==> config.mk <==
export PLATFORM = asap7
export DESIGN_NAME = icache_dm
export DESIGN_NICKNAME = d
export VERILOG_FILES = /design/src/rtl/icache_dm.sv
export SDC_FILE = /design/constraint.sdc
export NUM_CORES = 1
export LEC_CHECK = 0
export BUFFER_PORTS_ARGS = -buffer_cell BUFx2_ASAP7_75t_R
export CORE_ASPECT_RATIO = 1.75
export CORE_UTILIZATION = 35
export CORNER = TC
export DETAILED_ROUTE_END_ITERATION = 10
export PLACE_DENSITY = 0.48
export SLEW_MARGIN = 10
export SYNTH_ARGS = -nofsm -noshare
export SYNTH_HDL_FRONTEND = slang
export SYNTH_SLANG_ARGS = --single-unit
export TNS_END_PERCENT = 50
==> constraint.sdc <==
# times in ps, capacitances in fF
create_clock -name CLK -period 590 [get_ports CLK]
set_input_delay 59 -clock CLK [delete_from_list [all_inputs] [get_ports CLK]]
set_output_delay 59 -clock CLK [all_outputs]
set_load 10 [all_outputs]
==> src/rtl/icache_dm.sv <==
// icache_dm: direct-mapped, read-only instruction cache, one word per line.
//
// Sits between the datapath instruction port and the memory controller.
// Lookups are combinational. A miss latches the word address and holds
// iREN until the memory drops iwait, then fills the indexed set and
// returns to IDLE. The next IDLE cycle then hits from the array.
//
// Ports:
//   CLK, nRST          clock (rising edge), async active-low reset
//   imemREN, imemaddr  datapath read request / byte address ([1:0] ignored)
//   ihit, imemload     hit strobe / instruction word (0 when no hit)
//   iREN, iaddr        memory read request / word address
//   iwait, iload       memory busy / read data (valid when iREN & ~iwait)
//
// Parameters:
//   SETS  number of one-word lines (power of two, >= 2)
//
// Build option:
//   ICACHE_FILL_FORWARD_EN  when defined, the fill word is forwarded to
//                           ihit/imemload in the completing FETCH cycle,
//                           provided the datapath still requests the
//                           missed address.
module icache_dm #(
  parameter int SETS = 16
) (
  input  logic        CLK,
  input  logic        nRST,
  input  logic        imemREN,
  input  logic [31:0] imemaddr,
  output logic        ihit,
  output logic [31:0] imemload,
  output logic        iREN,
  output logic [31:0] iaddr,
  input  logic        iwait,
  input  logic [31:0] iload
);

  localparam int IDX_W = $clog2(SETS);
  localparam int TAG_W = 30 - IDX_W;

  localparam logic [0:0] IDLE  = 1'b0;
  localparam logic [0:0] FETCH = 1'b1;

  logic [0:0]       state;
  logic [SETS-1:0]  valid;
  logic [TAG_W-1:0] tags [SETS];
  logic [31:0]      data [SETS];
  logic [31:0]      miss_addr;

  logic [IDX_W-1:0] idx, miss_idx;
  logic [TAG_W-1:0] req_tag, miss_tag;
  logic             lookup, fill;

  assign idx      = imemaddr[IDX_W+1:2];
  assign req_tag  = imemaddr[31:IDX_W+2];
  assign miss_idx = miss_addr[IDX_W+1:2];
  assign miss_tag = miss_addr[31:IDX_W+2];

  // Byte offset within the word plays no part in a word-granular cache.
  logic unused_ok;
  assign unused_ok = ^imemaddr[1:0];

  assign lookup = imemREN & valid[idx] & (tags[idx] == req_tag);
  assign fill   = (state == FETCH) & ~iwait;

  // Control state and valid bits. Reset drops state to IDLE, so a fetch
  // caught by reset never reaches the fill below.
  always_ff @(posedge CLK, negedge nRST) begin
    if (!nRST) begin
      state     <= IDLE;
      valid     <= '0;
      miss_addr <= '0;
    end else begin
      case (state)
        IDLE: if (imemREN && !lookup) begin
          miss_addr <= {imemaddr[31:2], 2'b00};
          state     <= FETCH;
        end
        default: if (!iwait) begin
          valid[miss_idx] <= 1'b1;
          state           <= IDLE;
        end
      endcase
    end
  end

  // Tag/data storage is qualified by valid, so it carries no reset.
  always_ff @(posedge CLK) begin
    if (fill) begin
      tags[miss_idx] <= miss_tag;
      data[miss_idx] <= iload;
    end
  end

  always_comb begin
    ihit     = 1'b0;
    imemload = '0;
    iREN     = 1'b0;
    iaddr    = '0;
    if (state == IDLE) begin
      ihit     = lookup;
      imemload = lookup ? data[idx] : '0;
    end else begin
      iREN  = 1'b1;
      iaddr = miss_addr;
`ifdef ICACHE_FILL_FORWARD_EN
      // The array is not written until the edge, so serve the word
      // straight from the memory bus in the completing cycle.
      if (!iwait && imemREN && ({imemaddr[31:2], 2'b00} == miss_addr)) begin
        ihit     = 1'b1;
        imemload = iload;
      end
`endif
    end
  end

endmodule

==> asap7_excerpts/config.mk <==
# Some lines of asap7/config.mk
# The design's config.mk overrides what is set with ?=.
export DONT_USE_CELLS          = *x1p*_ASAP7* *xp*_ASAP7*
export DONT_USE_CELLS          += SDF* ICG*
export IO_PLACER_H             ?= M4
export IO_PLACER_V             ?= M5
export PLACE_DENSITY ?= 0.60
export MIN_ROUTING_LAYER       ?= M2
export MIN_CLK_ROUTING_LAYER   ?= M4
export MAX_ROUTING_LAYER       ?= M7
==> asap7_excerpts/tech.lef <==
# Some lines of asap7/lef/asap7_tech_1x_201209.lef
LAYER M1
  TYPE ROUTING ;
  DIRECTION VERTICAL ;
  PITCH 0.036 ;
  WIDTH 0.018 ;
END M1
LAYER M2
  TYPE ROUTING ;
  DIRECTION HORIZONTAL ;
  WIDTH 0.018 ;
  PITCH 0.045 0.036 ;
END M2
LAYER M3
  TYPE ROUTING ;
  DIRECTION VERTICAL ;
  PITCH 0.036 ;
  WIDTH 0.018 ;
END M3
LAYER M4
  TYPE ROUTING ;
  DIRECTION HORIZONTAL ;
  PITCH 0.048 ;
  WIDTH 0.024 ;
END M4
LAYER M5
  TYPE ROUTING ;
  DIRECTION VERTICAL ;
  PITCH 0.048 ;
  WIDTH 0.024 ;
END M5
LAYER M6
  TYPE ROUTING ;
  DIRECTION HORIZONTAL ;
  PITCH 0.064 ;
  WIDTH 0.032 ;
END M6
LAYER M7
  TYPE ROUTING ;
  DIRECTION VERTICAL ;
  PITCH 0.064 ;
  WIDTH 0.032 ;
  TYPE ROUTING ;
  DIRECTION VERTICAL ;
END M7
# Some lines of asap7/lef/asap7sc7p5t_28_R_1x_220121a.lef
SITE asap7sc7p5t
  CLASS CORE ;
  SIZE 0.054 BY 0.270 ;
END asap7sc7p5t
==> asap7_excerpts/setRC.tcl <==
# Some lines of asap7/setRC.tcl
# kohm/um and fF/um, for estimates until the routed wires are extracted.
set_layer_rc -layer M2 -resistance 4.62311E-02 -capacitance 1.84542E-01
set_layer_rc -layer M3 -resistance 3.63251E-02 -capacitance 1.53955E-01
set_layer_rc -layer M4 -resistance 2.03083E-02 -capacitance 1.89434E-01
set_layer_rc -layer M5 -resistance 1.93005E-02 -capacitance 1.71593E-01
set_layer_rc -layer M6 -resistance 1.18619E-02 -capacitance 1.76146E-01
set_layer_rc -layer M7 -resistance 1.25311E-02 -capacitance 1.47030E-01
set_wire_rc -signal -resistance 3.23151E-02 -capacitance 1.73323E-01
set_wire_rc -clock -resistance 5.13971E-02 -capacitance 1.44549E-01
==> asap7_excerpts/cells.lib <==
/* Excerpt of the cell library that the flow read, with its values unchanged. Cells: for some kinds
   of gate, the type with the most instances after synthesis of the first run. It also covers part
   of the worst setup path after synthesis of the first run. Delay tables are given for some arcs of
   that path, cut to the rows and columns near its slews and loads. Where several tables fit an
   arc's edges, the slowest sets its delay; tables that set no delay on this path are left out.
   Further tables are examples, with their first few index points only. Units and nominal
   conditions, the same in each file, are given once. Everything else is left out. */
/* asap7/lib/NLDM/asap7sc7p5t_AO_RVT_TT_nldm_211120.lib.gz */
library (asap7sc7p5t_AO_RVT_TT_nldm_211120) {
  delay_model : table_lookup;
  capacitive_load_unit (1,ff);
  leakage_power_unit : "1pW";
  time_unit : "1ps";
  voltage_unit : "1V";
  input_threshold_pct_fall : 50;
  input_threshold_pct_rise : 50;
  nom_temperature : 25;
  nom_voltage : 0.7;
  output_threshold_pct_fall : 50;
  output_threshold_pct_rise : 50;
  slew_lower_threshold_pct_fall : 10;
  slew_lower_threshold_pct_rise : 10;
  slew_upper_threshold_pct_fall : 90;
  slew_upper_threshold_pct_rise : 90;
  operating_conditions (PVT_0P7V_25C) {
    process : 1;
    temperature : 25;
    voltage : 0.7;
  }
  lu_table_template (delay_template_7x7_x1) {
    variable_1 : input_net_transition;
    variable_2 : total_output_net_capacitance;
  }
  power_lut_template (power_template_7x7_x1) {
    variable_1 : input_transition_time;
    variable_2 : total_output_net_capacitance;
  }
  cell (AO21x1_ASAP7_75t_R) {
    area : 0.08748;
    leakage_power () {
      value : 121.333;
    }
    pin (Y) {
      direction : output;
      function : "(A1 * A2) + (B)";
      internal_power () {
        related_pin : "B";
        when : "(!A1 * !A2)";
        rise_power (power_template_7x7_x1) {
          index_1 ("5, 10");
          index_2 ("0.72, 1.44");
          values ( \
            "0.101072, 0.105126", \
            "0.096912, 0.100737" \
          );
        }
      }
    }
    pin (A1) {
      direction : input;
      capacitance : 0.556025;
      rise_capacitance : 0.556025;
      fall_capacitance : 0.547479;
    }
    pin (A2) {
      direction : input;
      capacitance : 0.57002;
      rise_capacitance : 0.57002;
      fall_capacitance : 0.56961;
    }
    pin (B) {
      direction : input;
      capacitance : 0.570737;
      rise_capacitance : 0.56451;
      fall_capacitance : 0.570737;
    }
  }
  cell (AO22x1_ASAP7_75t_R) {
    area : 0.13122;
    pin (Y) {
      direction : output;
      function : "(A1 * A2) + (B1 * B2)";
      timing () {
        related_pin : "A2";
        timing_sense : positive_unate;
        timing_type : combinational;
        when : "(A1 * !B1 * B2)";
        cell_fall (delay_template_7x7_x1) {
          index_1 ("5, 10");
          index_2 ("0.72, 1.44");
          values ( \
            "24.6323, 27.9206", \
            "25.9338, 29.2303" \
          );
        }
      }
    }
    pin (A1) {
      direction : input;
      capacitance : 0.373286;
      rise_capacitance : 0.373286;
      fall_capacitance : 0.372736;
    }
    pin (A2) {
      direction : input;
      capacitance : 0.408576;
      rise_capacitance : 0.404259;
      fall_capacitance : 0.408576;
    }
    pin (B1) {
      direction : input;
      capacitance : 0.396932;
      rise_capacitance : 0.396932;
      fall_capacitance : 0.391589;
    }
    pin (B2) {
      direction : input;
      capacitance : 0.423442;
      rise_capacitance : 0.423442;
      fall_capacitance : 0.423239;
    }
  }
}
/* asap7/lib/NLDM/asap7sc7p5t_INVBUF_RVT_TT_nldm_220122.lib.gz */
library (asap7sc7p5t_INVBUF_RVT_TT_nldm_211120) {
  lu_table_template (delay_template_7x7_x1) {
    variable_1 : input_net_transition;
    variable_2 : total_output_net_capacitance;
  }
  cell (BUFx3_ASAP7_75t_R) {
    area : 0.08748;
    pin (Y) {
      direction : output;
      function : "A";
      timing () {
        related_pin : "A";
        timing_sense : positive_unate;
        timing_type : combinational;
        cell_rise (delay_template_7x7_x1) {
          index_1 ("5, 10, 20, 40, 80, 160");
          index_2 ("5.76, 11.52, 23.04, 46.08");
          values ( \
            "21.9643, 29.8402, 45.2127, 75.7325", \
            "23.7218, 31.6066, 46.9681, 77.5072", \
            "26.961, 34.7612, 50.1283, 80.6707", \
            "32.3295, 40.228, 55.5787, 85.9752", \
            "39.5581, 47.4627, 62.842, 93.3083", \
            "49.3642, 57.2867, 72.6131, 103.187" \
          );
        }
      }
    }
    pin (A) {
      direction : input;
      capacitance : 0.62959;
      rise_capacitance : 0.62959;
      fall_capacitance : 0.629566;
    }
  }
}
/* asap7/lib/NLDM/asap7sc7p5t_OA_RVT_TT_nldm_211120.lib.gz */
library (asap7sc7p5t_OA_RVT_TT_nldm_211120) {
  lu_table_template (delay_template_7x7_x1) {
    variable_1 : input_net_transition;
    variable_2 : total_output_net_capacitance;
  }
  cell (OA211x2_ASAP7_75t_R) {
    area : 0.11664;
    pin (Y) {
      direction : output;
      function : "(A1 * B * C) + (A2 * B * C)";
      timing () {
        related_pin : "C";
        timing_sense : positive_unate;
        timing_type : combinational;
        when : "(A1 * A2 * B)";
        cell_fall (delay_template_7x7_x1) {
          index_1 ("5, 10, 20");
          index_2 ("1.44, 2.88, 5.76");
          values ( \
            "37.0058, 41.0607, 47.5157", \
            "38.6479, 42.7264, 49.1665", \
            "42.104, 46.1781, 52.5883" \
          );
        }
      }
    }
    pin (A1) {
      direction : input;
      capacitance : 0.488092;
      rise_capacitance : 0.483123;
      fall_capacitance : 0.488092;
    }
    pin (A2) {
      direction : input;
      capacitance : 0.516908;
      rise_capacitance : 0.516651;
      fall_capacitance : 0.516908;
    }
    pin (B) {
      direction : input;
      capacitance : 0.393812;
      rise_capacitance : 0.393812;
      fall_capacitance : 0.387549;
    }
    pin (C) {
      direction : input;
      capacitance : 0.404454;
      rise_capacitance : 0.404454;
      fall_capacitance : 0.395856;
    }
  }
}
/* asap7/lib/NLDM/asap7sc7p5t_SEQ_RVT_TT_nldm_220123.lib */
library (asap7sc7p5t_SEQ_RVT_TT_nldm_220123) {
  power_lut_template (passive_power_template_7x1) {
    variable_1 : input_transition_time;
  }
  cell (DFFHQNx1_ASAP7_75t_R) {
    area : 0.2916;
    leakage_power () {
      value : 229.737;
    }
    pin (QN) {
      direction : output;
      function : "IQN";
    }
    pin (CLK) {
      direction : input;
      capacitance : 0.474736;
      rise_capacitance : 0.474467;
      fall_capacitance : 0.474736;
      internal_power () {
        when : "(!D * !QN)";
        fall_power (passive_power_template_7x1) {
          index_1 ("5, 10");
          values ( \
            "0.573837, 0.570405" \
          );
        }
      }
    }
    pin (D) {
      direction : input;
      capacitance : 0.558822;
      rise_capacitance : 0.558822;
      fall_capacitance : 0.555706;
    }
    ff (IQN,IQNN) {
      clocked_on : "CLK";
      next_state : "!D";
    }
  }
}
/* asap7/lib/NLDM/asap7sc7p5t_SIMPLE_RVT_TT_nldm_211120.lib.gz */
library (asap7sc7p5t_SIMPLE_RVT_TT_nldm_211120) {
  lu_table_template (delay_template_7x7_x1) {
    variable_1 : input_net_transition;
    variable_2 : total_output_net_capacitance;
  }
  cell (AND3x1_ASAP7_75t_R) {
    area : 0.08748;
    pin (Y) {
      direction : output;
      function : "(A * B * C)";
      timing () {
        related_pin : "C";
        timing_sense : positive_unate;
        timing_type : combinational;
        cell_fall (delay_template_7x7_x1) {
          index_1 ("10, 20, 40");
          index_2 ("0.72, 1.44, 2.88");
          values ( \
            "17.0598, 19.7513, 24.6789", \
            "20.4921, 23.1757, 28.1149", \
            "25.9776, 28.7748, 33.8401" \
          );
        }
      }
    }
    pin (A) {
      direction : input;
      capacitance : 0.589755;
      rise_capacitance : 0.589102;
      fall_capacitance : 0.589755;
    }
    pin (B) {
      direction : input;
      capacitance : 0.553015;
      rise_capacitance : 0.553015;
      fall_capacitance : 0.541101;
    }
    pin (C) {
      direction : input;
      capacitance : 0.55229;
      rise_capacitance : 0.55229;
      fall_capacitance : 0.539277;
    }
  }
  cell (NAND2x1_ASAP7_75t_R) {
    area : 0.08748;
    leakage_power () {
      value : 91.2355;
    }
    pin (Y) {
      direction : output;
      function : "(!A) + (!B)";
      timing () {
        related_pin : "B";
        timing_sense : negative_unate;
        timing_type : combinational;
        cell_fall (delay_template_7x7_x1) {
          index_1 ("10, 20, 40, 80");
          index_2 ("0.72, 1.44");
          values ( \
            "8.14373, 10.2745", \
            "10.2158, 13.1088", \
            "12.9037, 16.8992", \
            "15.9811, 21.3879" \
          );
        }
      }
    }
    pin (A) {
      direction : input;
      capacitance : 0.990183;
      rise_capacitance : 0.990183;
      fall_capacitance : 0.953971;
    }
    pin (B) {
      direction : input;
      capacitance : 0.990331;
      rise_capacitance : 0.988843;
      fall_capacitance : 0.990331;
    }
  }
  cell (NOR3x1_ASAP7_75t_R) {
    area : 0.16038;
    pin (Y) {
      direction : output;
      function : "(!A * !B * !C)";
      timing () {
        related_pin : "C";
        timing_sense : negative_unate;
        timing_type : combinational;
        cell_rise (delay_template_7x7_x1) {
          index_1 ("10, 20, 40");
          index_2 ("1.44, 2.88, 5.76");
          values ( \
            "16.3987, 22.1315, 33.496", \
            "18.8082, 24.5645, 35.9626", \
            "22.2497, 28.55, 40.202" \
          );
        }
      }
    }
    pin (A) {
      direction : input;
      capacitance : 1.31584;
      rise_capacitance : 1.31584;
      fall_capacitance : 1.31276;
    }
    pin (B) {
      direction : input;
      capacitance : 1.27821;
      rise_capacitance : 1.22697;
      fall_capacitance : 1.27821;
    }
    pin (C) {
      direction : input;
      capacitance : 1.2352;
      rise_capacitance : 1.17855;
      fall_capacitance : 1.2352;
    }
  }
  cell (OR4x1_ASAP7_75t_R) {
    area : 0.10206;
    pin (Y) {
      direction : output;
      function : "(A) + (B) + (C) + (D)";
      timing () {
        related_pin : "D";
        timing_sense : positive_unate;
        timing_type : combinational;
        cell_fall (delay_template_7x7_x1) {
          index_1 ("5, 10, 20");
          index_2 ("0.72, 1.44, 2.88");
          values ( \
            "36.674, 40.7448, 47.3437", \
            "37.6846, 41.7428, 48.3407", \
            "39.549, 43.6281, 50.2253" \
          );
        }
      }
    }
    pin (A) {
      direction : input;
      capacitance : 0.596175;
      rise_capacitance : 0.596175;
      fall_capacitance : 0.592498;
    }
    pin (B) {
      direction : input;
      capacitance : 0.551855;
      rise_capacitance : 0.541074;
      fall_capacitance : 0.551855;
    }
    pin (C) {
      direction : input;
      capacitance : 0.547777;
      rise_capacitance : 0.537029;
      fall_capacitance : 0.547777;
    }
    pin (D) {
      direction : input;
      capacitance : 0.567232;
      rise_capacitance : 0.554792;
      fall_capacitance : 0.567232;
    }
  }
}
=== After elaboration in Yosys (flattened, before gate mapping) ===
Memories as Yosys holds them, arrays and structs flattened.
Cells that the tools add are included.

* Flip-flop bits (word level): 47
* Bits in writable memories: 928
* Input port bits: 68
* Word-level logic and storage cells: 34
* Memories kept: 2

{| class="wikitable"
|+ Memories
! memory !! words !! bits a word !! read ports !! clocked after Yosys merged registers in !! write ports !! RTL line !! source
|-
| data || 16 || 32 || 1 || 0 || 1 || 47 || <nowiki>logic [31:0] data [SETS];</nowiki>
|-
| tags || 16 || 26 || 1 || 0 || 1 || 46 || <nowiki>logic [TAG_W-1:0] tags [SETS];</nowiki>
|}

* $lt $le $gt $ge: 3
* Eq/ne operators: 1
* Multiplexer cells: 14
* Bitwise gates (word level): 6
* Reduce and logical (&&, ||, !) cells: 5

{| class="wikitable"
|+ Operator list
! kind !! number
|-
| two-way mux 32 bit || 3
|-
| equality test 26 bit || 1
|-
| OR 16 bit || 1
|-
| < comparator 4 x 5 -> 1 bit (second input constant) || 2
|-
| two-way mux 1 bit || 9
|-
| binary-select mux 1 bit (select 4 bit) || 1
|-
| demux 1 bit (select 4 bit) || 1
|-
| >= comparator 4 x 1 -> 1 bit (second input constant) || 1
|-
| AND reduction 2 bit || 2
|-
| bitwise AND 1 bit || 3
|-
| logical AND 1 bit || 2
|-
| inverter 1 bit || 2
|-
| logical NOT 1 bit || 1
|}

=== Logic depth before layout (Yosys ltp) ===
Gate-level depths: netlist of the first run.

* Depth after elaboration: 8
* Gate-level depth with buffers: 15

=== Worst setup path before layout of the first run ===
No wires, ideal clock.

* Path type: in2out
* Start: in imemaddr[2]
* End: out imemload[22]
* Arrival time: 499.0 ps
* Data required time: 531.0 ps
* Setup slack: 32.0 ps
* Stages: 15
* Buffers on the path: 5
* Path through: BUFx6f -> BUFx6f -> BUFx6f -> BUFx3 -> NAND2x1 -> OA211x2 -> OR3x1 -> AND3x1 -> OR3x1 -> AO22x1 -> OR4x1 -> OR4x1 -> NOR3x1 -> BUFx3 -> OA21x2

* Word-level cells in the longest chain between the ends: 6

{| class="wikitable"
|+ Ends and longest elaborated chain
! item !! RTL line !! source
|-
| start: declaration || 29 || <nowiki>input logic [31:0] imemaddr,</nowiki>
|-
| branches (longest 4 deep; another with memory (16 x 26 bit)) || -- ||
|-
| two-way mux 32 bit (*) || 102 || <nowiki>imemload = lookup ? data[idx] : '0;</nowiki>
|-
| two-way mux 32 bit (*) || 100 || <nowiki>if (state == IDLE) begin</nowiki>
|-
| end: declaration || 31 || <nowiki>output logic [31:0] imemload,</nowiki>
|}

Every way passes the cells marked *. The select of a mux whose other input is x is not followed.

=== Final worst setup path of the first run ===
* Start: mem tags[6][14] (netlist name)
* End: out imemload[2]

* Word-level cells in the longest chain between the ends: 5

{| class="wikitable"
|+ Ends and longest elaborated chain
! item !! RTL line !! source
|-
| start: declaration || 46 ||
|-
| memory (16 x 26 bit) || -- ||
|-
| equality test 26 bit || 63 || <nowiki>assign lookup = imemREN & valid[idx] & (tags[idx] == req_tag);</nowiki>
|-
| bitwise AND 1 bit || 63 ||
|-
| two-way mux 32 bit || 102 ||
|-
| two-way mux 32 bit || 100 ||
|}

Every way passes these cells.

=== Use of the excerpt's cells after synthesis of the first run ===
{| class="wikitable"
|+ Instances and area
! cell !! number !! area of all instances (sq um)
|-
| DFFHQNx1 || 928 || 270.605
|-
| AO21x1 || 818 || 71.559
|-
| NAND2x1 || 630 || 55.112
|-
| OA211x2 || 389 || 45.373
|-
| AND3x1 || 371 || 32.455
|-
| OR4x1 || 30 || 3.062
|-
| AO22x1 || 29 || 3.805
|-
| BUFx3 || 24 || 2.100
|-
| NOR3x1 || 7 || 1.123
|-
| other types (27) || 2166 || 190.546
|-
| all cells || 5392 || 675.739
|}

=== Cell delays on the worst setup path before layout of the first run ===
No wires, ideal clock.

* Path type: in2out
* Input arrival: 59.0 ps

{| class="wikitable"
|+ Arcs
! cell !! arc !! edges !! slew at the input (ps) !! fanout !! load capacitance (fF) !! arc delay (ps)
|-
| BUFx6f || A -> Y || rise -> rise || 0.0 || 6 || 4.82 || 14.6
|-
| BUFx6f || A -> Y || rise -> rise || 11.4 || 10 || 6.38 || 19.8
|-
| BUFx6f || A -> Y || rise -> rise || 13.7 || 10 || 9.42 || 22.7
|-
| BUFx3 || A -> Y || rise -> rise || 18.1 || 10 || 9.89 || 31.9
|-
| NAND2x1 || B -> Y || rise -> fall || 32.9 || 1 || 0.40 || 10.3
|-
| OA211x2 || C -> Y || fall -> fall || 11.7 || 1 || 0.55 || 36.7
|-
| OR3x1 || B -> Y || fall -> fall || 12.5 || 1 || 0.54 || 28.3
|-
| AND3x1 || C -> Y || fall -> fall || 10.9 || 2 || 1.51 || 20.3
|-
| OR3x1 || C -> Y || fall -> fall || 13.5 || 1 || 0.41 || 28.3
|-
| AO22x1 || A2 -> Y || fall -> fall || 9.9 || 2 || 1.12 || 27.7
|-
| OR4x1 || D -> Y || fall -> fall || 13.9 || 1 || 0.55 || 37.5
|-
| OR4x1 || B -> Y || fall -> fall || 12.8 || 1 || 1.24 || 38.9
|-
| NOR3x1 || C -> Y || fall -> rise || 17.7 || 6 || 3.42 || 26.1
|-
| BUFx3 || A -> Y || rise -> rise || 52.6 || 10 || 15.15 || 47.3
|-
| OA21x2 || B -> Y || rise -> rise || 48.7 || 1 || 10.00 || 49.5
|}

* Arrival time: 499.0 ps
* Data required time: 531.0 ps
* Setup slack: 32.0 ps

==> summary.md, run 1 <==
| Metric | Value |
|---|---|
| Status | finished, violations left |
| Failing checks | setup timing |
| Pin count of the biggest net entering global routing | 91 |
| Skew final | approximately 14 ps |
| Largest cells by area after synthesis | DFFHQNx1, AO21x1, NAND2x1, OA211x2, OA21x2 |
| Most used DFF post-synth | DFFHQNx1 |
| WL M4 | 1150 µm |
| Clk sinks | 975 |
| GRT overflow | 0 |
| Maximum root-to-sink buffer count | 3 |
| Post-DRT Antenna Nets | 0 |
| Fin cells | between 5,000 and 6,000 |
| Global Route Usage Sum | 0.108 |
| Placed standard-cell area | 690 µm² |
| Final Setup Violations | 21 |
| Critical path buffers and inverters | 3 |
| Synth-to-Final Area Change | 7.55% |
| Reg2reg start | state |
| R2R Setup Slk | roughly 73 ps |
| Post-synthesis instance area | 676 µm² |
| Core area | 1920 µm² |
| Syn_area_per_cell | approximately 0.13 µm² |
| Top-count cell post-synth | DFFHQNx1 |
| Via count | 48,386 |
| Hpwl dp | 12,100 µm |
| Layout net count | between 5,000 and 6,000 |
| Row cnt | 214 |
| Switching share of power | 0.281 |
| Switch Pwr | 2.40 mW |
| Tightest Pin Transition | between 200 and 300 ps |
| Post-Syn Instances | 5,392 |
| Number of global-route vias before repair | between 40,000 and 50,000 |
| Initial Utilization | 0.353 |
| DR DRC count | 0 |
| RSZ-0062 raised after global routing | true |
| Sequential share of power | 0.484 |
| Total Power | 8.54 mW |
| GP Congestion | 0.570 |
| Post-synthesis register bit count | 975 |
| Pwr/cell area | 11,800 nW/µm² |
| Minimum clock period after layout | around 600 ps |
| CTS tree | done |
| Rel. slew slack | 0.210 |
| Post-synth top cells | DFFHQNx1, AO21x1, NAND2x1, BUFx2, INVx1 |
| CTS Buf Count | 51 |
| Logic pwr share | 0.308 |
| CTS Root Cell | BUFx16f |
| CP max FO | 6 |
| Max-slew violations | 0 |
| R2R depth | 7 |
| Cells along the critical path | OR2x2 -> OA211x2 -> AO21x1 -> OR4x1 -> AND3x2 -> OR4x1 -> OR4x1 -> OR4x1 -> NOR3x2 -> BUFx6f -> BUFx12f -> OA21x2 -> BUFx6f |
| WL M2 | 7760 µm |
| Yosys top cell area share | 0.400 |
| Critical path arrival | 541 ps |
| Leak Pwr | 633 nW |
| Fraction of layout cells with a size suffix above 1 | 0.270 |
| Crit end category | output port |
| Hold crit path type | in -> reg |
| Die span in y | 60.1 µm |
| Max stage delay on crit path | between 50 and 60 ps |
| Worst R2R End | data[4][26] |
| Skew-Pair Late Insertion Delay | roughly 99 ps |
| First-pass GRT wire length | 27,600 µm |
| Drt wl/cell | between 3 and 4 µm |
| Max IR drop VDD | 3.41 mV |
| Placed Instances | 5,830 |
| Crit start category | register |
| Hold Fails Final Rpt | 0 |
| Highest-delay cell along the critical path | DFFHQNx1 |
| Yosys warning count | 1 |
| Hold Path Depth | 4 |
| M3 wire length | between 10,000 and 15,000 µm |
| Origin of the worst min-delay path | imemaddr[14] |
| Crit path kind | reg -> out |
| DR pass1 iterations | 4 |
| I/O pin count | 134 |
| Crit-path leading delay family | simple AND/OR/NAND/NOR gates |
| Hold Crit Endpoint | miss_addr[14] |
| Port Buf Inserts | approximately 130 |
| Final wirelength | 19,700 µm |
| DIE AREA | 2120 µm² |
| CP required | 531 ps |
| Chip Width | 35.2 µm |
| Period Utilization, post-route | 1.02 |
| Worst Setup SP | tags[6][14] |
| Pre-CTS setup slack | -10.3 ps |
| Maxcap violations | 0 |
| Number of library cell types mapped by synthesis | 36 |
| Vias/cell | around 8.1 |
| DR iter-0 viols | 1,019 |
| Worst path most repeated cell | OR4x1 |
| Max Fclk | 1670 MHz |
| CTS H-tree depth | 2 |
| TNS Setup | -118 ps |
| Pint | 6.14 mW |
| Antenna Cells | 0 |
| Clk slew on worst S/H paths | between 15 and 20 ps |
| Power share of the clock group | 0.208 |
| Worst setup margin | -10.3 ps |
| Area leader, netlist | DFFHQNx1 |
| Post-synth ARST share | 0.0482 |
| Sequential area share after synthesis | 0.427 |
| Cell area after layout | ~730 µm² |
## per-stage QoR
| step | hold WS, ps | util |
|---|---|---|
| 6_report | 15.1 | 0.379 |
| 5_1_grt | 7.73 | 0.379 |
| 4_1_cts | 0.384 | 0.379 |
| 3_5_place_dp | 52.5 | 0.360 |
| 3_3_place_gp | 52.2 | 0.360 |
| 2_1_floorplan | 37.8 | - |
## final cells by class
class / instances / area (µm²)
clock buffer: 81 / 27.6
clock inverter: 13 / 1.37
fill: 9340 / 1190
inverter: 425 / 18.7
multi-input combinational: 3481 / 331
sequential: 975 / 288
tap: 536 / 15.6
tie: 49 / 2.14
timing repair buffer: 426 / 42.0
## cell usage in the layout (no fill, tap or decap), types with 4 or more instances in the layout
cell type,instances
AND2x2,145
AND3x1,370
AND4x1,12
AO211x2,4
AO21x1,818
AO22x1,29
AO32x1,6
AO33x2,4
AOI21x1,105
BUFx10,6
BUFx16f,5
BUFx2,158
BUFx24,54
BUFx3,169
BUFx4f,9
BUFx6f,101
DFFASRHQNx1,47
DFFHQNx1,928
INVx1,421
INVx3,9
NAND2x1,630
NOR2x1,356
NOR3x1,6
OA211x2,389
OA21x2,370
OA33x2,7
OAI21x1,30
OR2x2,15
OR3x1,123
OR4x1,30
OR5x1,11
TIEHIx1,47
XNOR2x2,12
## worst max path at each step
stage	to	slack [ps]	depth (start not counted)
6_report	imemload[2]	-10	13
5_1_grt	imemload[2]	-37	13
4_1_cts	imemload[15]	-34	12
3_5_place_dp	imemload[5]	-10	13
3_3_place_gp	imemload[1]	-9	13
2_1_floorplan	imemload[22]	32	15
## state kept, by name (all words and copies together) (netlist names)
register,flops
data,512
tags,416
miss_addr,30
valid,16
state,1
## layer usage
metal,vias to the layer above,global-route usage,share of wire
M7,-,0,0
M6,0,0,0
M5,0,0.0138,0.016
M4,180,0.0149,0.059
M3,2056,0.245,0.53
M2,28029,0.245,0.39
M1,18121,-,-
## power groups by stage
| stage | clock network, mW | logic [mW] | registers, mW |
|---|---|---|---|
| final | 1.78 | 2.63 | 4.13 |
| after global routing | 1.84 | 2.77 | 4.18 |
| after global placement | 0 | 2.59 | 4.21 |
| after CTS | 1.79 | 2.63 | 4.14 |
| after detailed placement | 0 | 2.60 | 4.21 |
| after floorplan | 0 | 2.36 | 4.14 |
## kinds of logic (layout without fill, tap and decap cells)
family | count (synthesis) | count (layout) | synth area share
xor+xnor | 13 | 13 | 0.00309
simple gates | 1702 | 1702 | 0.223
compound gates | 1766 | 1766 | 0.264
flops | 975 | 975 | 0.427
buf+inv | 934 | 945 | 0.0836
other cells | 2 | 49 | 0.000129
## repair_timing
action,4_1_cts,5_1_grt
gates cloned,1,0
hold buffers,56,0
setup endpoints to repair,33,33
setup buffers,3,2
gates resized for setup,102,4
pin swaps,1,0
hold endpoints to repair,343,0
## worst register-to-register path, stage by stage (launching register included)
cell and delay (ps):
DFFASRHQNx1 75, BUFx3 41, INVx1 43, AND4x1 104, BUFx6f 62, AND2x2 131
NOR2x1 23, AO21x1 25
No activity file was read; power rests on OpenSTA's default activity.
==> run 2, diff against run 1 <==
--- a/config.mk
+++ b/config.mk
@@ -5,10 +5,12 @@
 export SDC_FILE = /design/constraint.sdc
 export NUM_CORES = 1
 export LEC_CHECK = 0
+export ABC_AREA = 1
 export BUFFER_PORTS_ARGS = -buffer_cell BUFx2_ASAP7_75t_R
 export CORE_ASPECT_RATIO = 1.75
 export CORE_UTILIZATION = 35
 export CORNER = TC
+export CTS_BUF_LIST = BUFx2_ASAP7_75t_R
 export DETAILED_ROUTE_END_ITERATION = 10
 export PLACE_DENSITY = 0.48
 export SLEW_MARGIN = 10
==> constraint.sdc (replaced) <==
# times in ps, capacitances in fF
create_clock -name CLK -period 700 [get_ports CLK]
set_input_delay 70 -clock CLK [delete_from_list [all_inputs] [get_ports CLK]]
set_output_delay 70 -clock CLK [all_outputs]
set_load 10 [all_outputs]
==> summary.md, run 2 <==
| Metric | Value |
|---|---|
| Post-synthesis register bit count | 975 (unchanged) |
| Global Route Usage Sum | 0.103 (was 0.108) |
| Crit start category | input port (was register) |
| Sequential area share after synthesis | 0.410 (was 0.427) |
| Die span in y | 61.3 µm (was 60.1 µm) |
| CTS Root Cell | BUFx2 (was BUFx16f) |
| Core area | 2000 µm² (was 1920 µm²) |
| Max stage delay on crit path | 45 ps (was 54 ps) |
| Commonest cells after routing, fill and taps aside | AO21x1, NOR2x1, DFFHQNx1, BUFx2, NAND2x1 (was DFFHQNx1, AO21x1, NAND2x1, INVx1, OA211x2) |
| Hpwl dp | 11,300 µm (was 12,100 µm) |
| Chip Width | 35.9 µm (was 35.2 µm) |
| Highest-delay cell along the critical path | BUFx12f (was DFFHQNx1) |
| Commonest non-fill, non-tap cell in the layout | AO21x1 (was DFFHQNx1) |
| Max-slew violations | 0 (unchanged) |
| Final core occ | 0.373 (was 0.379) |
| Final Setup Violations | 0 (was 21) |
| Total Power | 6.88 mW (was 8.54 mW) |
| Critical path buffers and inverters | 6 (was 3) |
| Crit-path leading delay family | buffers and inverters (was simple AND/OR/NAND/NOR gates) |
| R2R Setup Slk | 177 ps (was 73 ps) |
| Row cnt | 219 (was 214) |
| Clk sinks | 975 (unchanged) |
| Biggest regs | data (512), tags (416), miss_addr (30) (unchanged) |
| Syn_area_per_cell | 0.125 µm² (about the same) |
| Drt wl/cell | 2.93 µm (was 3.29 µm) |
| CTS tree | done (unchanged) |
| Cells along the critical path | BUFx8 -> INVx11 -> BUFx12f -> AOI21x1 -> OAI21x1 -> NAND2x1 -> INVx1 -> NOR2x1 -> OAI21x1 -> NAND2x1 -> NOR2x1 -> NAND2x1 -> NOR2x1 -> NAND2x1 -> NOR2x1 -> NAND2x2 -> BUFx6f -> NOR2x2 -> BUFx2 (was OR2x2 -> OA211x2 -> AO21x1 -> OR4x1 -> AND3x2 -> OR4x1 -> OR4x1 -> OR4x1 -> NOR3x2 -> BUFx6f -> BUFx12f -> OA21x2 -> BUFx6f) |
| Layout net count | 6,009 (was 5,477) |
| Tightest Pin Transition | 269 ps (was 253 ps) |
| GRT overflow | 0 (unchanged) |
| Via count | 49,305 (was 48,386) |
| Period Utilization, post-route | 0.957 |
| Minimum clock period after layout | 670 ps |
| Area leader, netlist | DFFHQNx1 (unchanged) |
| First-pass GRT wire length | 27,700 µm (was 27,600 µm) |
| Max FFs per register | 512 (unchanged) |
| Largest cells by area after synthesis | DFFHQNx1, AO21x1, NOR2x1, AOI21x1, OAI21x1 (was DFFHQNx1, AO21x1, NAND2x1, OA211x2, OA21x2) |
| Maximum root-to-sink buffer count | 4 (was 3) |
| Placed Instances | 6,012 (was 5,830) |
| Leak Pwr | 559 nW (was 633 nW) |
| DR pass1 iterations | 5 (was 4) |
| CP required | 630 ps (was 531 ps) |
| CTS Buf Count | 176 (was 51) |
| Post-DRT Antenna Nets | 0 (unchanged) |
| Number of library cell types mapped by synthesis | 36 (unchanged) |
| Total setup buffers inserted after CTS | 0 (was 3) |
| Number of global-route vias before repair | 44,928 (was 42,017) |
| Max Fclk | approximately 1500 MHz |
| Antenna Cells | 0 (unchanged) |
| TNS Setup | 0 ps (was -118 ps) |
| Yosys top cell area share | 0.385 (was 0.400) |
| DR iter-0 viols | 791 (was 1,019) |
| Most flops, register | data (unchanged) |
| Most used DFF post-synth | DFFHQNx1 (unchanged) |
| Top-count cell post-synth | AO21x1 (was DFFHQNx1) |
| Crit end category | output port (unchanged) |
| Rel. slew slack | 0.159 (was 0.210) |
| Crit path kind | in -> out (was reg -> out) |
| Hold Fails Final Rpt | 0 (unchanged) |
| Post-synth ARST share | 0.0482 (unchanged) |
| Initial Utilization | 0.352 (was 0.353) |
| RSZ-0062 raised after global routing | true (unchanged) |
| Post-synth top cells | AO21x1, NOR2x1, DFFHQNx1, BUFx2, NAND2x1 (was DFFHQNx1, AO21x1, NAND2x1, BUFx2, INVx1) |
| Yosys warning count | 1 (unchanged) |
| DIE AREA | 2200 µm² (was 2120 µm²) |
| Fraction of layout cells with a size suffix above 1 | 0.168 (was 0.270) |
| GP Congestion | 0.550 (was 0.570) |
| Skew-Pair Late Insertion Delay | 147 ps (was 99 ps) |
| Pin count of the biggest net entering global routing | 91 (unchanged) |
| Skew final | 16.7 ps (was 14.3 ps) |
| Final wirelength | 19,300 µm (was 19,700 µm) |
| DR DRC count | 0 (unchanged) |
| Post-Syn Instances | 5,635 (was 5,392) |
| I/O pin count | 134 (unchanged) |
| Pwr/cell area | 9200 nW/µm² (was 11,800 nW/µm²) |
| Port Buf Inserts | 129 (unchanged) |
| Hold crit path type | in -> reg (unchanged) |
| CTS H-tree depth | 4 (was 2) |
| Critical path arrival | 600 ps (was 541 ps) |
| Status | complete, no violations (was finished, violations left) |
| Vias/cell | 7.49 (was 8.08) |
| CP max FO | 44 (was 6) |
| Synth-to-Final Area Change | 6.20% (was 7.55%) |
| Fin cells | 6,586 (was 5,986) |
| Max IR drop VDD | 2.57 mV (was 3.41 mV) |
| Maxcap violations | 0 (unchanged) |
| Clk slew on worst S/H paths | 28 ps (was 19 ps) |
| Post-synthesis instance area | 704 µm² (was 676 µm²) |
==> run 2: cell types whose count changed after synthesis, moves of 103 or more <==
cell	delta
AND3x1	-266
OAI21x1	+216
NOR2x1	+714
AOI21x1	+219
OR3x1	-123
AO21x1	+759
OA211x2	-389
NAND2x1	-303
BUFx2	-103
OA21x2	-366
INVx1	-119
==> run 2: layer usage <==
metal | vias up | wire [µm] | global-route usage
M7 | - | 0 | 0
M6 | 0 | 0 | 0
M5 | 0 | 336 | 0.0156
M4 | 289 | 1110 | 0.0162
M3 | 1894 | 10200 | 0.233
M2 | 28031 | 7640 | 0.231
M1 | 19091 | - | -
==> run 2: logic make-up (layout without fill, tap and decap cells) <==
| family | after synthesis | in the layout | share of synthesized area |
|---|---|---|---|
| buf+inv | 798 | 1154 | 0.0795 |
| xor+xnor | 7 | 7 | 0.00162 |
| simple gates | 1686 | 1686 | 0.215 |
| flops | 975 | 975 | 0.410 |
| other cells | 2 | 49 | 0.000124 |
| compound gates | 2167 | 2167 | 0.294 |
==> run 2: final cells by class <==
type	count	area, µm²
Fill cell	10009	1250
Multi-Input combinational cell	3860	359
Sequential cell	975	288
Timing Repair Buffer	569	47.8
Clock buffer	248	18.1
Tap cell	548	16.0
Inverter	310	14.0
Tie cell	49	2.14
Clock inverter	27	1.60
==> run 2: final timing paths <==
| path | start | end | cells past startpoint |
|---|---|---|---|
| min in group asynchronous | nRST | miss_addr[25] | 9 |
| worst min register to register | valid[13] | valid[13] | 1 |
| max in group asynchronous | nRST | valid[1] | 9 |
| worst max-delay path | imemaddr[3] | imemload[6] | 19 |
| worst max register to register | miss_addr[2] | tags[13][23] | 7 |
| worst min-delay path | imemaddr[16] | miss_addr[16] | 7 |
==> run 2: timing repair <==
action	4_1_cts	5_1_grt
hold endpoints to repair	591	125
setup endpoints to repair	0	5
hold buffers	281	18
==> run 2: worst min-delay path: stages <==
cell     delay, ps
BUFx2           15
BUFx2           26
BUFx2           25
NAND2x1         10
BUFx2           17
NAND2x1          7
BUFx2           17
==> run 2: report_power, final <==
| part | switching [mW] | total [mW] | internal [mW] |
|---|---|---|---|
| clock | 0.609 | 0.967 | 0.358 |
| sequential | 0.566 | 3.63 | 3.06 |
| combinational | 1.03 | 2.29 | 1.25 |
==> run 2: per-stage QoR <==
stage / setup slack [ps] / hold WS (ps) / area [µm²]
floorplan: 221 / 48.8 / 706
global placement: 35.6 / 54.8 / 706
detailed placement: 34.9 / 55.4 / 706
CTS: 26.2 / 0.0400 / 746
global route: -0.104 / 0.479 / 747
finish: 30.0 / 24.5 / 747
==> run 3, diff against run 2 <==
--- a/config.mk
+++ b/config.mk
@@ -7,12 +7,14 @@
 export LEC_CHECK = 0
 export ABC_AREA = 1
 export BUFFER_PORTS_ARGS = -buffer_cell BUFx2_ASAP7_75t_R
+export CELL_PAD_IN_SITES_DETAIL_PLACEMENT = 0
+export CELL_PAD_IN_SITES_GLOBAL_PLACEMENT = 2
 export CORE_ASPECT_RATIO = 1.75
 export CORE_UTILIZATION = 35
 export CORNER = TC
 export CTS_BUF_LIST = BUFx2_ASAP7_75t_R
 export DETAILED_ROUTE_END_ITERATION = 10
-export PLACE_DENSITY = 0.48
+export PLACE_DENSITY = 0.67
 export SLEW_MARGIN = 10
 export SYNTH_ARGS = -nofsm -noshare
 export SYNTH_HDL_FRONTEND = slang
==> summary.md, run 3 (same netlist as run 2, synthesis figures left out) <==
| Metric | Value |
|---|---|
| Commonest cells after routing, fill and taps aside | AO21x1, NOR2x1, DFFHQNx1, BUFx2, NAND2x1 (unchanged) |
| I/O pin count | 134 (unchanged) |
| Crit path kind | in -> out (unchanged) |
| Number of global-route vias before repair | 44,751 (was 44,928) |
| Final wirelength | 19,500 µm (was 19,300 µm) |
| CP required | 630 ps (about the same) |
| Critical path arrival | 603 ps (was 600 ps) |
| GRT overflow | 0 (unchanged) |
| Max Fclk | 1490 MHz (about the same) |
| Worst R2R End | data[1][26] (was tags[13][23]) |
| Origin of the worst min-delay path | imemaddr[10] (was imemaddr[16]) |
| R2R depth | 8 (was 7) |
| Placed Instances | 6,006 (was 6,012) |
| Die span in y | 61.3 µm (unchanged) |
| CTS H-tree depth | 4 (unchanged) |
| Period Utilization, post-route | 0.962 (was 0.957) |
| Rel. slew slack | -0.377 (was 0.159) |
| Final Setup Violations | 0 (unchanged) |
| Biggest regs | data (512), tags (416), miss_addr (30) (unchanged) |
| Crit start category | input port (unchanged) |
| Global Route Usage Sum | 0.104 (was 0.103) |
| Commonest non-fill, non-tap cell in the layout | AO21x1 (unchanged) |
| Port Buf Inserts | 129 (unchanged) |
| Max FFs per register | 512 (unchanged) |
| Core area | 2000 µm² (unchanged) |
| Failing checks | slew limit |
| Row cnt | 219 (unchanged) |
| Maximum root-to-sink buffer count | 4 (unchanged) |
| DIE AREA | 2200 µm² (unchanged) |
| Clk sinks | 975 (unchanged) |
| Antenna Cells | 0 (unchanged) |
| CTS Buf Count | 174 (was 176) |
| Critical Path Sink | imemload[10] (was imemload[6]) |
| Initial Utilization | 0.352 (unchanged) |
| Placed standard-cell area | 706 µm² (about the same) |
| Reg2reg start | state (was miss_addr[2]) |
| Maxcap violations | 0 (unchanged) |
| DR iter-0 viols | 744 (was 791) |
| DR pass1 iterations | 4 (was 5) |
| Skew final | 15.2 ps (was 16.7 ps) |
| Pin count of the biggest net entering global routing | 114 (was 91) |
| Clk slew on worst S/H paths | 28 ps (about the same) |
| Hpwl dp | 11,300 µm (about the same) |
| Final core occ | 0.374 (was 0.373) |
| Leak Pwr | 560 nW (was 559 nW) |
| Max-slew violations | 42 (was 0) |
| DR DRC count | 0 (unchanged) |
| Via count | 49,065 (was 49,305) |
| GP Congestion | 0.572 (was 0.550) |
| Cell area after layout | 749 µm² (was 747 µm²) |
| Tightest Pin Transition | 441 ps (was 269 ps) |
| Skew-Pair Late Insertion Delay | 150 ps (was 147 ps) |
| Drt wl/cell | 2.95 µm (was 2.93 µm) |
| Worst Setup SP | imemaddr[3] (unchanged) |
| Synth-to-Final Area Change | 6.37% (was 6.20%) |
| Crit end category | output port (unchanged) |
| Layout net count | 6,021 (was 6,009) |
| Fin cells | 6,595 (was 6,586) |
| Vias/cell | 7.44 (was 7.49) |
| First-pass GRT wire length | 27,800 µm (was 27,700 µm) |
| R2R Setup Slk | 149 ps (was 177 ps) |
| Minimum clock period after layout | 673 ps (was 670 ps) |
| Fraction of layout cells with a size suffix above 1 | 0.169 (was 0.168) |
| Hold crit path type | in -> reg (unchanged) |
| Max IR drop VDD | 1.95 mV (was 2.57 mV) |
| Status | finished, violations left (was complete, no violations) |
| CTS Root Cell | BUFx2 (unchanged) |
| CTS tree | done (unchanged) |
| CP max FO | 73 (was 44) |
| Pwr/cell area | 9180 nW/µm² (was 9200 nW/µm²) |
| Post-DRT Antenna Nets | 0 (unchanged) |
| Most flops, register | data (unchanged) |
| Fill cell count | 10,096 (was 10,009) |
| Hold Fails Final Rpt | 0 (unchanged) |
| Chip Width | 35.9 µm (unchanged) |
==> run 3: cell count changes in the layout (fill, tap and decap cells not counted), sizes merged <==
cell / change
INV: +2
BUF: +7
==> run 3: metrics by stage <==
stage	TNS (ps)	worst slack (ps)	total power [mW]	hold WS, ps
5_1_grt	-0.191	-0.191	7.14	1.13
3_5_place_dp	0	24.5	5.92	55.1
4_1_cts	0	18.4	6.91	0.00644
6_report	0	26.6	6.87	29.9
3_3_place_gp	0	18.8	5.91	54.9
2_1_floorplan	0	221	5.70	48.8
==> run 3: per-layer routing <==
layer | GRT usage | vias to the layer above | wire [µm]
M1 | - | 19111 | -
M2 | 0.237 | 27810 | 7890
M3 | 0.231 | 1835 | 10100
M4 | 0.0161 | 309 | 1090
M5 | 0.0177 | 0 | 399
M6 | 0 | 0 | 0
M7 | 0 | - | 0
==> run 3: repair_timing <==
| action | in CTS | in global routing |
|---|---|---|
| hold buffers | 310 | 4 |
| setup buffers | 0 | 3 |
| hold endpoints to repair | 605 | 11 |
| endpoints found under the setup margin | 0 | 32 |
| gates resized for setup | 0 | 11 |
==> run 3: layout make-up <==
type / instances / area, µm² / share of cell area
Clock buffer: 241 / 17.6 / 0.0235
Clock inverter: 29 / 1.69 / 0.00226
Inverter: 310 / 14.0 / 0.0187
Multi-Input combinational cell: 3860 / 359 / 0.480
Sequential cell: 975 / 288 / 0.385
Tap cell: 548 / 16.0 / 0.0213
Tie cell: 49 / 2.14 / 0.00286
Timing Repair Buffer: 583 / 49.4 / 0.0660
==> run 3: report_power, final <==
part	total (mW)	internal, mW	switching, mW	leakage, nW
Combinational	2.29	1.26	1.03	322
Clock	0.960	0.348	0.612	17.9
Sequential	3.62	3.06	0.564	220
==> run 3: how the worst min path moves through the flow <==
stage	end	slack, ps	cells after the start
2_1_floorplan	miss_addr[10]	49	0
3_3_place_gp	valid[8]	55	1
3_5_place_dp	valid[8]	55	1
4_1_cts	data[12][18]	0.006	5
5_1_grt	miss_addr[19]	1	8
6_report	miss_addr[10]	30	8
==> run 3: critical path, stage by stage <==
cell      delay (ps)
BUFx2             16
BUFx8             30
BUFx10            35
AND2x2            55
AOI211x1          18
NOR2x1            17
NOR2x1            26
NOR2x1            21
XOR2x2            36
NOR2x1            10
NAND2x1           14
NOR2x1            13
NAND2x1           18
NOR2x1            19
NAND2x2           28
BUFx12f           36
NOR2x2            16
BUFx2             38
